===== config.mk =====
export PLATFORM = asap7
export DESIGN_NAME = mgmt_flash_sequencer
export DESIGN_NICKNAME = d
export VERILOG_FILES = /design/src/rtl/mgmt_flash_sequencer.sv
export SDC_FILE = /design/constraint.sdc
export NUM_CORES = 1
export LEC_CHECK = 0
export BUFFER_PORTS_ARGS = -buffer_cell BUFx2_ASAP7_75t_R
export CAP_MARGIN = 5
export CORE_MARGIN = 1
export CORE_UTILIZATION = 54
export CORNER = TC
export CTS_CLUSTER_DIAMETER = 15
export DETAILED_ROUTE_END_ITERATION = 16
export PLACE_DENSITY = 0.78
export SYNTH_ARGS = -nofsm -noshare
export SYNTH_HDL_FRONTEND = slang
export SYNTH_SLANG_ARGS = --single-unit
export TNS_END_PERCENT = 30

===== constraint.sdc =====
# times in ps, capacitances in fF
create_clock -name core_clk -period 1220 [get_ports core_clk]
set_input_delay 122 -clock core_clk [delete_from_list [all_inputs] [get_ports core_clk]]
set_output_delay 122 -clock core_clk [all_outputs]
set_load 1 [all_outputs]

===== src/rtl/mgmt_flash_sequencer.sv =====
// Minimal management core: fetches 32-bit command words from SPI flash (READ 0x03,
// single-bit, mode 0, SCK = core_clk/2) and drives the management GPIO pad and LA banks.
module mgmt_flash_sequencer #(
  parameter logic [23:0] RESET_ADDR = 24'h000000,
  parameter int unsigned WAIT_W     = 24
) (
  input  logic        core_clk,
  input  logic        core_rst,
  output logic        flash_csb,
  output logic        flash_clk,
  output logic        flash_io0_do,
  output logic        flash_io0_oeb,
  input  logic        flash_io1_di,
  output logic        gpio_out_pad,
  output logic        gpio_outenb_pad,
  input  logic        gpio_in_pad,
  output logic [63:0] la_output,
  output logic [63:0] la_oenb,
  output logic        trap
);

  typedef enum logic [2:0] {
    S_GAP,
    S_CMD,
    S_ADDR,
    S_DATA,
    S_EXEC,
    S_WAIT,
    S_HALT
  } state_t;

  localparam logic [3:0] OP_NOP    = 4'h0;
  localparam logic [3:0] OP_GPIO   = 4'h1;
  localparam logic [3:0] OP_LAOUT  = 4'h2;
  localparam logic [3:0] OP_LAOEN  = 4'h3;
  localparam logic [3:0] OP_WAIT   = 4'h4;
  localparam logic [3:0] OP_JUMP   = 4'h5;
  localparam logic [3:0] OP_SKIPIF = 4'h6;
  localparam logic [7:0] READ_CMD  = 8'h03;

  state_t            state, state_next;
  logic              gap_done;
  logic [4:0]        bit_cnt;
  logic [30:0]       shift_reg;
  logic [31:0]       word;
  logic [23:0]       pc;
  logic [WAIT_W-1:0] wait_cnt;
  logic              skip;

  logic [3:0]        opcode;
  logic [1:0]        lane;
  logic [WAIT_W-1:0] wait_len;
  logic [31:0]       cmd_word;
  logic              unused_word_bits;

  assign opcode           = word[31:28];
  assign lane             = word[25:24];
  assign wait_len         = word[WAIT_W-1:0];
  assign cmd_word         = {READ_CMD, pc};
  assign unused_word_bits = ^word[27:26];
  assign flash_io0_oeb    = 1'b0;

  always_ff @(posedge core_clk or posedge core_rst) begin
    if (core_rst) state <= S_GAP;
    else          state <= state_next;
  end

  // A shift state ends on the cycle SCK falls after its last bit.
  always_comb begin
    state_next = state;
    unique case (state)
      S_GAP:  if (gap_done) state_next = S_CMD;
      S_CMD:  if (flash_clk && bit_cnt == 5'd7)  state_next = S_ADDR;
      S_ADDR: if (flash_clk && bit_cnt == 5'd31) state_next = S_DATA;
      S_DATA: if (flash_clk && bit_cnt == 5'd31) state_next = S_EXEC;
      S_EXEC: begin
        if (skip) begin
          state_next = S_DATA;
        end else begin
          case (opcode)
            OP_NOP, OP_GPIO, OP_LAOUT, OP_LAOEN, OP_SKIPIF: state_next = S_DATA;
            OP_WAIT: state_next = (wait_len == '0) ? S_DATA : S_WAIT;
            OP_JUMP: state_next = S_GAP;
            default: state_next = S_HALT;
          endcase
        end
      end
      S_WAIT: if (wait_cnt <= WAIT_W'(1)) state_next = S_DATA;
      S_HALT: state_next = S_HALT;
      default: state_next = S_GAP;
    endcase
  end

  always_ff @(posedge core_clk or posedge core_rst) begin
    if (core_rst) begin
      gap_done        <= 1'b0;
      bit_cnt         <= '0;
      shift_reg       <= '0;
      word            <= '0;
      pc              <= RESET_ADDR;
      wait_cnt        <= '0;
      skip            <= 1'b0;
      flash_csb       <= 1'b1;
      flash_clk       <= 1'b0;
      flash_io0_do    <= 1'b0;
      gpio_out_pad    <= 1'b0;
      gpio_outenb_pad <= 1'b1;
      la_output       <= '0;
      la_oenb         <= '1;
      trap            <= 1'b0;
    end else begin
      unique case (state)
        S_GAP: begin
          gap_done <= ~gap_done;
          if (gap_done) begin
            flash_csb    <= 1'b0;
            flash_io0_do <= cmd_word[31];
            shift_reg    <= cmd_word[30:0];
            bit_cnt      <= '0;
          end
        end
        // Each bit: SCK low cycle (MOSI already set), then SCK high cycle.
        S_CMD, S_ADDR, S_DATA: begin
          flash_clk <= ~flash_clk;
          if (!flash_clk) begin
            if (state == S_DATA)
              word[{bit_cnt[4:3], ~bit_cnt[2:0]}] <= flash_io1_di;
          end else begin
            bit_cnt      <= bit_cnt + 5'd1;
            flash_io0_do <= shift_reg[30];
            shift_reg    <= {shift_reg[29:0], 1'b0};
          end
        end
        S_EXEC: begin
          pc   <= pc + 24'd4;
          skip <= 1'b0;
          if (!skip) begin
            case (opcode)
              OP_NOP: ;
              OP_GPIO: begin
                gpio_out_pad    <= word[0];
                gpio_outenb_pad <= word[1];
              end
              OP_LAOUT: la_output[{lane, 4'b0000} +: 16] <= word[15:0];
              OP_LAOEN: la_oenb[{lane, 4'b0000} +: 16]   <= word[15:0];
              OP_WAIT:  wait_cnt <= wait_len;
              OP_JUMP: begin
                pc        <= {word[23:2], 2'b00};
                flash_csb <= 1'b1;
              end
              OP_SKIPIF: skip <= (gpio_in_pad == word[0]);
              default: begin
                flash_csb <= 1'b1;
                trap      <= 1'b1;
              end
            endcase
          end
        end
        S_WAIT: wait_cnt <= wait_cnt - WAIT_W'(1);
        default: ;
      endcase
    end
  end

endmodule


==> results of run 1 <==
[worst max-delay path, stage by stage, from the launching register on]
cell         delay (ps)
DFFASRHQNx1          90
NAND2x1              57
OR5x1               126
OR3x1               126
AND2x2               55
AOI21x1              14
[layer usage]
metal / vias to the layer above / track usage, % / part of all wire [%]
M2: 7321 / 27.8 / 34
M1: 4762 / - / -
M5: 0 / 1.68 / 2.1
M4: 110 / 2.43 / 14
M7: - / 0 / 0
M6: 0 / 0 / 0
M3: 1125 / 23.2 / 50
[cell type report]
type,instances,share of cell area (%)
flip-flops and latches,251,44.8
multi-input cells,740,35.2
tie cells,252,5.19
repair buffers,142,4.93
inverters,223,4.62
clock buffers,49,3.38
well taps,136,1.87
clock inverters,1,0.0480
[Yosys cell counts, drive strengths merged (2+ instances only)]
master     count  share of area [%]
AOI211         5               0.47
AOI22          4               0.31
XNOR2          4               0.34
DFFASRHQN    251                 51
AND5           9               0.56
AND2          35                1.7
NOR3           3               0.26
OAI22          9               0.70
AO22           6               0.42
AO32          30                1.9
NAND3          8               0.75
OR3           99                4.6
AO211          2               0.25
NOR2          34                1.6
AOI21         19                1.2
AO222          3               0.28
OA21         157                8.5
OR2           10               0.47
AND4          14               0.76
AND3          24                1.1
BUF           93                4.2
AO21          67                3.1
OR5            7               0.44
NAND2        117                5.5
XOR2           3               0.26
OR4           11               0.60
OAI21         27                1.7
INV          223                5.2
OA211         26                1.6
AO221          6               0.47
[cell families (layout without fill, tap and decap cells)]
group	count (synthesis)	in the layout	synth area share [%]
xor gates and xnor gates	7	7	0.598
and+or+nand+nor	371	371	18.3
AOI/OAI and AO/OA	362	362	21.0
DFF	251	251	50.7
other	2	252	0.0466
buffers and inverters	316	415	9.42
[cells in the final DEF, fill, tap and decap left out, types with 2 or more instances in the layout]
cell type / synthesis / layout
AND2x2: 34 / 34
AND3x1: 24 / 24
AND4x1: 14 / 14
AND5x1: 9 / 9
AO211x2: 2 / 2
AO21x1: 67 / 67
AO221x1: 6 / 6
AO222x2: 3 / 3
AO22x1: 6 / 6
AO32x1: 30 / 30
AOI211x1: 5 / 5
AOI21x1: 19 / 19
AOI22x1: 4 / 4
BUFx10: 0 / 2
BUFx2: 71 / 149
BUFx3: 11 / 4
BUFx4: 0 / 3
BUFx8: 0 / 32
DFFASRHQNx1: 251 / 251
INVx1: 222 / 221
NAND2x1: 117 / 117
NAND3x1: 7 / 7
NOR2x1: 34 / 34
NOR3x1: 3 / 3
OA211x2: 26 / 26
OA21x2: 157 / 157
OAI21x1: 27 / 27
OAI22x1: 9 / 9
OR2x2: 10 / 10
OR3x1: 99 / 99
OR4x1: 11 / 11
OR5x1: 7 / 7
TIEHIx1: 1 / 251
XNOR2x2: 4 / 4
XOR2x2: 3 / 3
[path summary, 6_finish.rpt]
kind                            endpoint  depth (start not counted)           from  slack (ps)
setup / recovery             la_oenb[25]                          5       state[0]         718
hold / removal             shift_reg[24]                          1  shift_reg[23]          52
setup reg to reg             la_oenb[25]                          5       state[0]         718
hold reg to reg            shift_reg[24]                          1  shift_reg[23]          52
max in group asynchronous    la_oenb[60]                          3       core_rst         910
min in group asynchronous    la_oenb[51]                          2       core_rst          62
[power by group through the flow]
| stage | Combinational [W] | Clock (W) | Sequential, W |
|---|---|---|---|
| after detailed placement | 0.0000112 | 0 | 0.000136 |
| after floorplan | 0.00000994 | 0 | 0.000136 |
| after CTS | 0.0000112 | 0.000194 | 0.000133 |
| after global routing | 0.0000125 | 0.000202 | 0.000133 |
| after global placement | 0.0000111 | 0 | 0.000136 |
| final | 0.0000115 | 0.000193 | 0.000133 |
[stage by stage]
step                      power [W]  worst slack (ps)  cells  hold slack [ps]
after floorplan            0.000146              33.3   1559             53.9
after global placement     0.000147               742   1744             55.8
after detailed placement   0.000147               733   1744             56.7
after CTS                  0.000338               724   1794             52.3
after global routing       0.000347               706   1794             54.8
final                      0.000337               718   1794             51.8
==> results.sh, run 1 <==
export IMPL_ys_flop_type="DFFASRHQNx1"
export IMPL_rows=68
export IMPL_layout_drive_gt1_share_pct=26.3
export IMPL_syn_area_um2=188
export IMPL_clock_skew_ps=8.29
export IMPL_seq_area_um2=95.1
export IMPL_clock_latency_ps=104
export IMPL_path_max_fanout=28
export IMPL_ys_types=40
export IMPL_switching_share_pct=28.1
export IMPL_ctsResizeCount=0
export IMPL_dieWidth_um=20.6
export IMPL_nFillCells=1751
export IMPL_utilization_pct=62.3
export IMPL_power_density_nw_per_um2=1590
export IMPL_yosysWarnings=1
export IMPL_postCtsSetupBuffers=0
export IMPL_fmax_mhz=1990
export IMPL_relSlewSlack_pct=11.6
export IMPL_p_leak_nw=174
export IMPL_clk_pin_slew_ps=16
export IMPL_placed_cell_area_um2=205
export IMPL_grt_pass1_wl_mm=6.30
export IMPL_dr_wl_m3_mm=2.03
export IMPL_p_sw_w=0.0000949
export IMPL_irDropWorstVdd_mv=0.735
export IMPL_tns_ps=0
export IMPL_via_per_inst=7.42
export IMPL_ys_seq_area_share_pct=50.7
export IMPL_required_ps=1295
export IMPL_port_buffers=137
export IMPL_place_congestion=0.562
export IMPL_finalWorstPathRequiredPeriod_ps=502
export IMPL_final_area_um2=212
export IMPL_path_class="flop to flop"
export IMPL_htree_levels=1
export IMPL_min_path_type="flop to flop"
export IMPL_p_int_w=0.000242
export IMPL_synthCells=1309
export IMPL_overflow=0
export IMPL_wl_m4_um=567
export IMPL_first_iter_violations=441
export IMPL_cts_buffer_depth=3
export IMPL_cts_buffers=30
export IMPL_antenna_cells=0
export IMPL_multiInputGateArea_um2=74.8
export IMPL_grt_total_usage_pct=11.3
export IMPL_end_kind="flop"
export IMPL_nets=1644
export IMPL_hold_buffers=0
export IMPL_dp_hpwl_mm=2.79
export IMPL_wl_per_cell_um=2.26
export IMPL_syn_area_per_cell_um2=0.143
export IMPL_cts_tree="done"
export IMPL_clock_sinks=251
export IMPL_start_util_pct=55.0
export IMPL_pwr_share_comb_pct=3.4
export IMPL_dieArea_um2=426
export IMPL_finalHoldViolCount=0
export IMPL_ios=139
export IMPL_p_seq_share_pct=39.3
export IMPL_cp_start_kind="flop"
export IMPL_routed_wl_mm=4.05
export IMPL_status="completed"
export IMPL_drcViolationCount=0
export IMPL_wl_m2_mm=1.37
export IMPL_core_um2=341
export IMPL_drv_slew=0
export IMPL_p_clk_share_pct=57.3
export IMPL_grt_pass1_vias=11560
export IMPL_cts_root_buf="BUFx4"
export IMPL_rsz0062_at_grt="no"
export IMPL_arrival_ps=577
export IMPL_ant_nets=0
export IMPL_grt_max_degree=116
export IMPL_drt_pass1_iter_count=4
export IMPL_tightest_slew_ps=283
export IMPL_finalCritPeriodShare_pct=41.1
export IMPL_setup_viol_count_final=0
export IMPL_areaGrowthSynthToFinish_pct=13.2
export IMPL_die_h_um=20.6
export IMPL_ys_ff_latch=251
export IMPL_vias=13318
export IMPL_maxCapViolations=0
export IMPL_async_reset_ff_share_pct=100
(Power assumes the default switching activity.)
==> run 2: changes to the inputs <==
==> constraint.sdc (replaced) <==
# times in ps, capacitances in fF
create_clock -name core_clk -period 460 [get_ports core_clk]
set_input_delay 46 -clock core_clk [delete_from_list [all_inputs] [get_ports core_clk]]
set_output_delay 46 -clock core_clk [all_outputs]
set_load 1 [all_outputs]
==> run 2 against run 1 <==
Compared with the run above: sequential power rose to 2.6 times the previous value; critical endpoint is now pc[15]; worst setup slack got worse by 630 ps; count of clock-buffer cells in the layout rose by 4; final cell count rose by 1.4%; highest routed layer unchanged; power rose to 2.8 times the previous value; wire length rose by 2.7%; combinational power rose to 2.7 times the previous value; via count rose by 3.1%; largest power group unchanged; non-clock buffer count rose by 21; design area rose by 1.3%; maximum frequency rose by 34%; sequential share of layout area fell by 0.57 points.
==> results.sh, run 2 (synthesis gave the netlist of run 1 again) <==
export IMPL_via_per_inst=7.54
export IMPL_cp_start_kind="flop"
export IMPL_relSlewSlack_pct=0.0697
export IMPL_clock_latency_ps=105
export IMPL_rrSetupSlack_ps=85
export IMPL_dieArea_um2=426
export IMPL_routed_wl_mm=4.16
export IMPL_holdWs_ps=9.23
export IMPL_mostFrequentLayoutCells="DFFASRHQNx1 (251), TIEHIx1 (251), INVx1 (221), OA21x2 (157), BUFx2 (151)"
export IMPL_dp_cells=1762
export IMPL_ctsResizeCount=0
export IMPL_clock_skew_ps=9.14
export IMPL_maxCapViolations=0
export IMPL_drv_slew=0
export IMPL_port_buffers=137
export IMPL_start_util_pct=55.0
export IMPL_clk_pin_slew_ps=16
export IMPL_rows=68
export IMPL_wl_per_cell_um=2.29
export IMPL_hold_buffers=2
export IMPL_wl_m2_mm=1.38
export IMPL_wl_m4_um=578
export IMPL_cts_buffers=30
export IMPL_end_kind="flop"
export IMPL_required_ps=545
export IMPL_antenna_cells=0
export IMPL_htree_levels=1
export IMPL_cts_tree="done"
export IMPL_drt_pass1_iter_count=4
export IMPL_overflow=0
export IMPL_setup_viol_count_final=0
export IMPL_fmax_mhz=2670
export IMPL_tightest_slew_ps=320
export IMPL_p_leak_nw=179
export IMPL_status="completed"
export IMPL_place_worst_setup_slack_ps=93.4
export IMPL_seq_area_um2=95.1
export IMPL_top_layer="M5"
export IMPL_timing_final_ws_setup_ps=85.2
export IMPL_ios=139
export IMPL_drcViolationCount=0
export IMPL_path_max_fanout=25
export IMPL_dp_hpwl_mm=2.85
export IMPL_clock_sinks=251
export IMPL_layout_drive_gt1_share_pct=27.4
export IMPL_nets=1665
export IMPL_grt_pass1_wl_mm=6.45
export IMPL_die_h_um=20.6
export IMPL_ant_nets=0
export IMPL_core_um2=341
export IMPL_dr_wl_m3_mm=2.08
export IMPL_min_path_type="primary input to flop"
export IMPL_irDropWorstVdd_mv=2.08
export IMPL_finalHoldViolCount=0
export IMPL_finalCritPeriodShare_pct=81.5
export IMPL_first_iter_violations=327
export IMPL_finalNonFillerCells=1820
export IMPL_place_congestion=0.593
export IMPL_grt_total_usage_pct=11.6
export IMPL_power_density_nw_per_um2=4360
export IMPL_multiInputGateArea_um2=74.8
export IMPL_postCtsSetupBuffers=0
export IMPL_path_class="flop to flop"
export IMPL_dieWidth_um=20.6
export IMPL_grt_max_degree=115
export IMPL_cts_buffer_depth=3
export IMPL_arrival_ps=459
export IMPL_areaGrowthSynthToFinish_pct=14.7
export IMPL_vias=13729
export IMPL_rsz0062_at_grt="no"
export IMPL_tns_ps=0
export IMPL_nFillCells=1743
export IMPL_cts_root_buf="BUFx4"
export IMPL_grt_pass1_vias=11900
export IMPL_finalWorstPathRequiredPeriod_ps=375
[run 2: cell count changes in the layout (fill, tap and decap cells not counted), sizes merged]
cell / previous run / this run
BUF: 191 / 216
INV: 224 / 225
[run 2: power breakdown]
part           total (W)  switching (W)  internal [W]
Clock           0.000555       0.000231      0.000325
Sequential      0.000352              0      0.000352
Combinational  0.0000316      0.0000296    0.00000182
Total           0.000938       0.000260      0.000678
[run 2: final cells by class]
cell class / instances / area share [%]
clock buffer: 53 / 3.71
tie: 252 / 5.12
sequential: 251 / 44.2
tap: 136 / 1.84
clock inverter: 2 / 0.0881
multi-input combinational: 740 / 34.7
inverter: 223 / 4.59
timing repair buffer: 163 / 5.70
[run 2: critical path, cell delays in order (launching register included)]
cell,delay (ps)
DFFASRHQNx1,89
NOR2x1,56
NAND2x1,106
BUFx3,50
AO21x1,22
AO32x1,26
[run 2: worst paths after layout]
kind | startpoint | to | depth (start not counted)
setup / recovery | word[28] | pc[15] | 5
max in group asynchronous | core_rst | la_oenb[7] | 5
min in group asynchronous | core_rst | la_output[32] | 5
hold reg to reg | shift_reg[30] | shift_reg[30] | 1
hold / removal | flash_io1_di | word[25] | 2
setup reg to reg | word[28] | pc[15] | 5
[run 2: through the flow]
| step | cell area, um2 | util (%) | total power, W |
|---|---|---|---|
| detailed placement | 207 | 60.6 | 0.000391 |
| floorplan | 199 | - | 0.000387 |
| global route | 215 | 63.1 | 0.000966 |
| finish | 215 | 63.1 | 0.000938 |
| global placement | 207 | 60.6 | 0.000391 |
| CTS | 215 | 63.1 | 0.000940 |
[run 2: routing by layer]
metal  up-vias  GRT usage [%]
M1        4809              -
M7           -              0
M4         123           1.96
M5           0           2.28
M6           0              0
M2        7592           28.7
M3        1205           23.6
==> run 3: changes to the inputs <==
--- a/config.mk
+++ b/config.mk
@@ -8,11 +8,11 @@
 export BUFFER_PORTS_ARGS = -buffer_cell BUFx2_ASAP7_75t_R
 export CAP_MARGIN = 5
 export CORE_MARGIN = 1
-export CORE_UTILIZATION = 54
+export CORE_UTILIZATION = 60
 export CORNER = TC
 export CTS_CLUSTER_DIAMETER = 15
 export DETAILED_ROUTE_END_ITERATION = 16
-export PLACE_DENSITY = 0.78
+export PLACE_DENSITY = 0.82
 export SYNTH_ARGS = -nofsm -noshare
 export SYNTH_HDL_FRONTEND = slang
 export SYNTH_SLANG_ARGS = --single-unit
==> constraint.sdc (replaced) <==
# times in ps, capacitances in fF
create_clock -name core_clk -period 359 [get_ports core_clk]
set_input_delay 35.9 -clock core_clk [delete_from_list [all_inputs] [get_ports core_clk]]
set_output_delay 35.9 -clock core_clk [all_outputs]
set_load 1 [all_outputs]
==> run 3 against run 2 <==
Compared with the run above: first-iteration DRC count up 16%; count of clock-buffer cells in the layout down 5; wire length down 1.8%; sequential power up 28%; combinational power up 38%; non-clock buffer count up 25; via count up 0.44%; worst setup slack worse by 68 ps; global-route usage up 1.1 points; highest routed layer unchanged.
==> results.sh, run 3 (synthesis gave the netlist of run 1 again) <==
export IMPL_grt_pass1_vias=11908
export IMPL_place_congestion=0.579
export IMPL_drv_slew=0
export IMPL_min_path_type="primary input to flop"
export IMPL_final_area_um2=217
export IMPL_grt_pass1_wl_mm=6.36
export IMPL_end_kind="flop"
export IMPL_crit_slowest_cell="DFFASRHQNx1"
export IMPL_clock_sinks=251
export IMPL_finalWorstPathRequiredPeriod_ps=342
export IMPL_seq_area_um2=95.1
export IMPL_ant_nets=0
export IMPL_ios=139
export IMPL_antenna_cells=0
export IMPL_clock_latency_ps=103
export IMPL_first_iter_violations=378
export IMPL_rows=65
export IMPL_drcViolationCount=0
export IMPL_clock_skew_ps=8.87
export IMPL_cp_startpoint="wait_cnt[2]"
export IMPL_irDropWorstVdd_mv=3.15
export IMPL_dieWidth_um=19.7
export IMPL_cts_root_buf="BUFx4"
export IMPL_path_max_fanout=12
export IMPL_path_cells="AND4x1 -> AND3x1 -> AND3x1 -> AO211x2 -> OA211x2"
export IMPL_clk_pin_slew_ps=16
export IMPL_setup_viol_count_final=0
export IMPL_routed_wl_mm=4.09
export IMPL_dp_cells=1777
export IMPL_tns_ps=0
export IMPL_crit_buf_inv=0
export IMPL_placed_cell_area_um2=209
export IMPL_tightest_slew_ps=150
export IMPL_grt_total_usage_pct=12.6
export IMPL_wl_per_cell_um=2.23
export IMPL_mostFrequentLayoutCells="DFFASRHQNx1 (251), TIEHIx1 (251), INVx1 (221), OA21x2 (157), BUFx2 (152)"
export IMPL_relSlewSlack_pct=53.2
export IMPL_nFillCells=1589
export IMPL_finalHoldViolCount=0
export IMPL_crit_family="simple AND/OR/NAND/NOR gates"
export IMPL_port_buffers=137
export IMPL_path_class="flop to flop"
export IMPL_rsz0062_at_grt="no"
export IMPL_path_common_cell="AND3x1"
export IMPL_arrival_ps=421
export IMPL_wl_m2_mm=1.29
export IMPL_p_leak_nw=184
export IMPL_power_density_nw_per_um2=5340
export IMPL_cts_buffers=29
export IMPL_core_um2=310
export IMPL_multiInputGateArea_um2=74.8
export IMPL_wl_m4_um=637
export IMPL_layout_drive_gt1_share_pct=28.2
export IMPL_vias=13789
export IMPL_status="completed"
export IMPL_cts_tree="done"
export IMPL_grt_max_degree=117
export IMPL_holdWs_ps=16.5
export IMPL_utilization_pct=70.1
export IMPL_start_util_pct=60.6
export IMPL_max_stage_delay_ps=75
export IMPL_drt_pass1_iter_count=4
export IMPL_ctsResizeCount=0
export IMPL_nets=1689
export IMPL_overflow=0
export IMPL_dp_hpwl_mm=2.88
export IMPL_dr_wl_m3_mm=2.06
export IMPL_hold_start="gpio_in_pad"
export IMPL_finalCritPeriodShare_pct=95.3
export IMPL_maxCapViolations=0
export IMPL_required_ps=437
export IMPL_htree_levels=1
export IMPL_finalNonFillerCells=1833
export IMPL_timing_rr_start="wait_cnt[2]"
export IMPL_cts_buffer_depth=3
export IMPL_dieArea_um2=387
export IMPL_fmax_mhz=2920
export IMPL_areaGrowthSynthToFinish_pct=15.7
export IMPL_via_per_inst=7.52
export IMPL_rrSetupSlack_ps=17
export IMPL_die_h_um=19.7
export IMPL_cp_start_kind="flop"
run 3: report_power, final:
group	internal, W	total, W	leakage [nW]	switching, W
registers	0.000451	0.000451	35.6	0
logic	0.00000494	0.0000435	139	0.0000384
clock network	0.000381	0.000665	9.78	0.000285
run 3: path summary, 6_finish.rpt:
check | end | cells after the start
worst max-delay path | wait_cnt[19] | 5
worst min-delay path | skip | 5
worst max register to register | wait_cnt[19] | 5
worst min register to register | shift_reg[30] | 1
max in group asynchronous | shift_reg[18] | 8
min in group asynchronous | la_output[54] | 6
run 3: worst reg2reg max path: stages (launching register included):
cell         delay [ps]
DFFASRHQNx1          75
AND4x1               45
AND3x1               59
AND3x1               72
AO211x2              42
OA211x2              26
run 3: final cells by class:
type	count	area share (%)
Tap cell	130	1.75
Timing Repair Buffer	188	6.96
Clock inverter	1	0.0336
Tie cell	252	5.08
Clock buffer	48	3.37
Sequential cell	251	43.8
Multi-Input combinational cell	740	34.4
Inverter	223	4.55
run 3: per-layer routing:
layer  share of wire, %  track usage [%]  vias up
M6                    0                0        0
M1                    -                -     4852
M4                   16             2.50      118
M7                    0                0        -
M3                   50             26.2     1241
M5                  2.4             1.93        0
M2                   32             31.0     7578
run 3: stage by stage:
step / setup WS, ps / power [W]
finish: 16.8 / 0.00116
global route: 10.9 / 0.00119
CTS: 21.7 / 0.00116
detailed placement: 27.8 / 0.000502
global placement: 35.3 / 0.000502
floorplan: 53.0 / 0.000496
run 3: repair_timing:
action | 4_1_cts | 5_1_grt
endpoints found under the setup margin | 0 | 0
setup buffers | 0 | 0
hold endpoints to repair | 47 | 43
hold buffers | 4 | 2
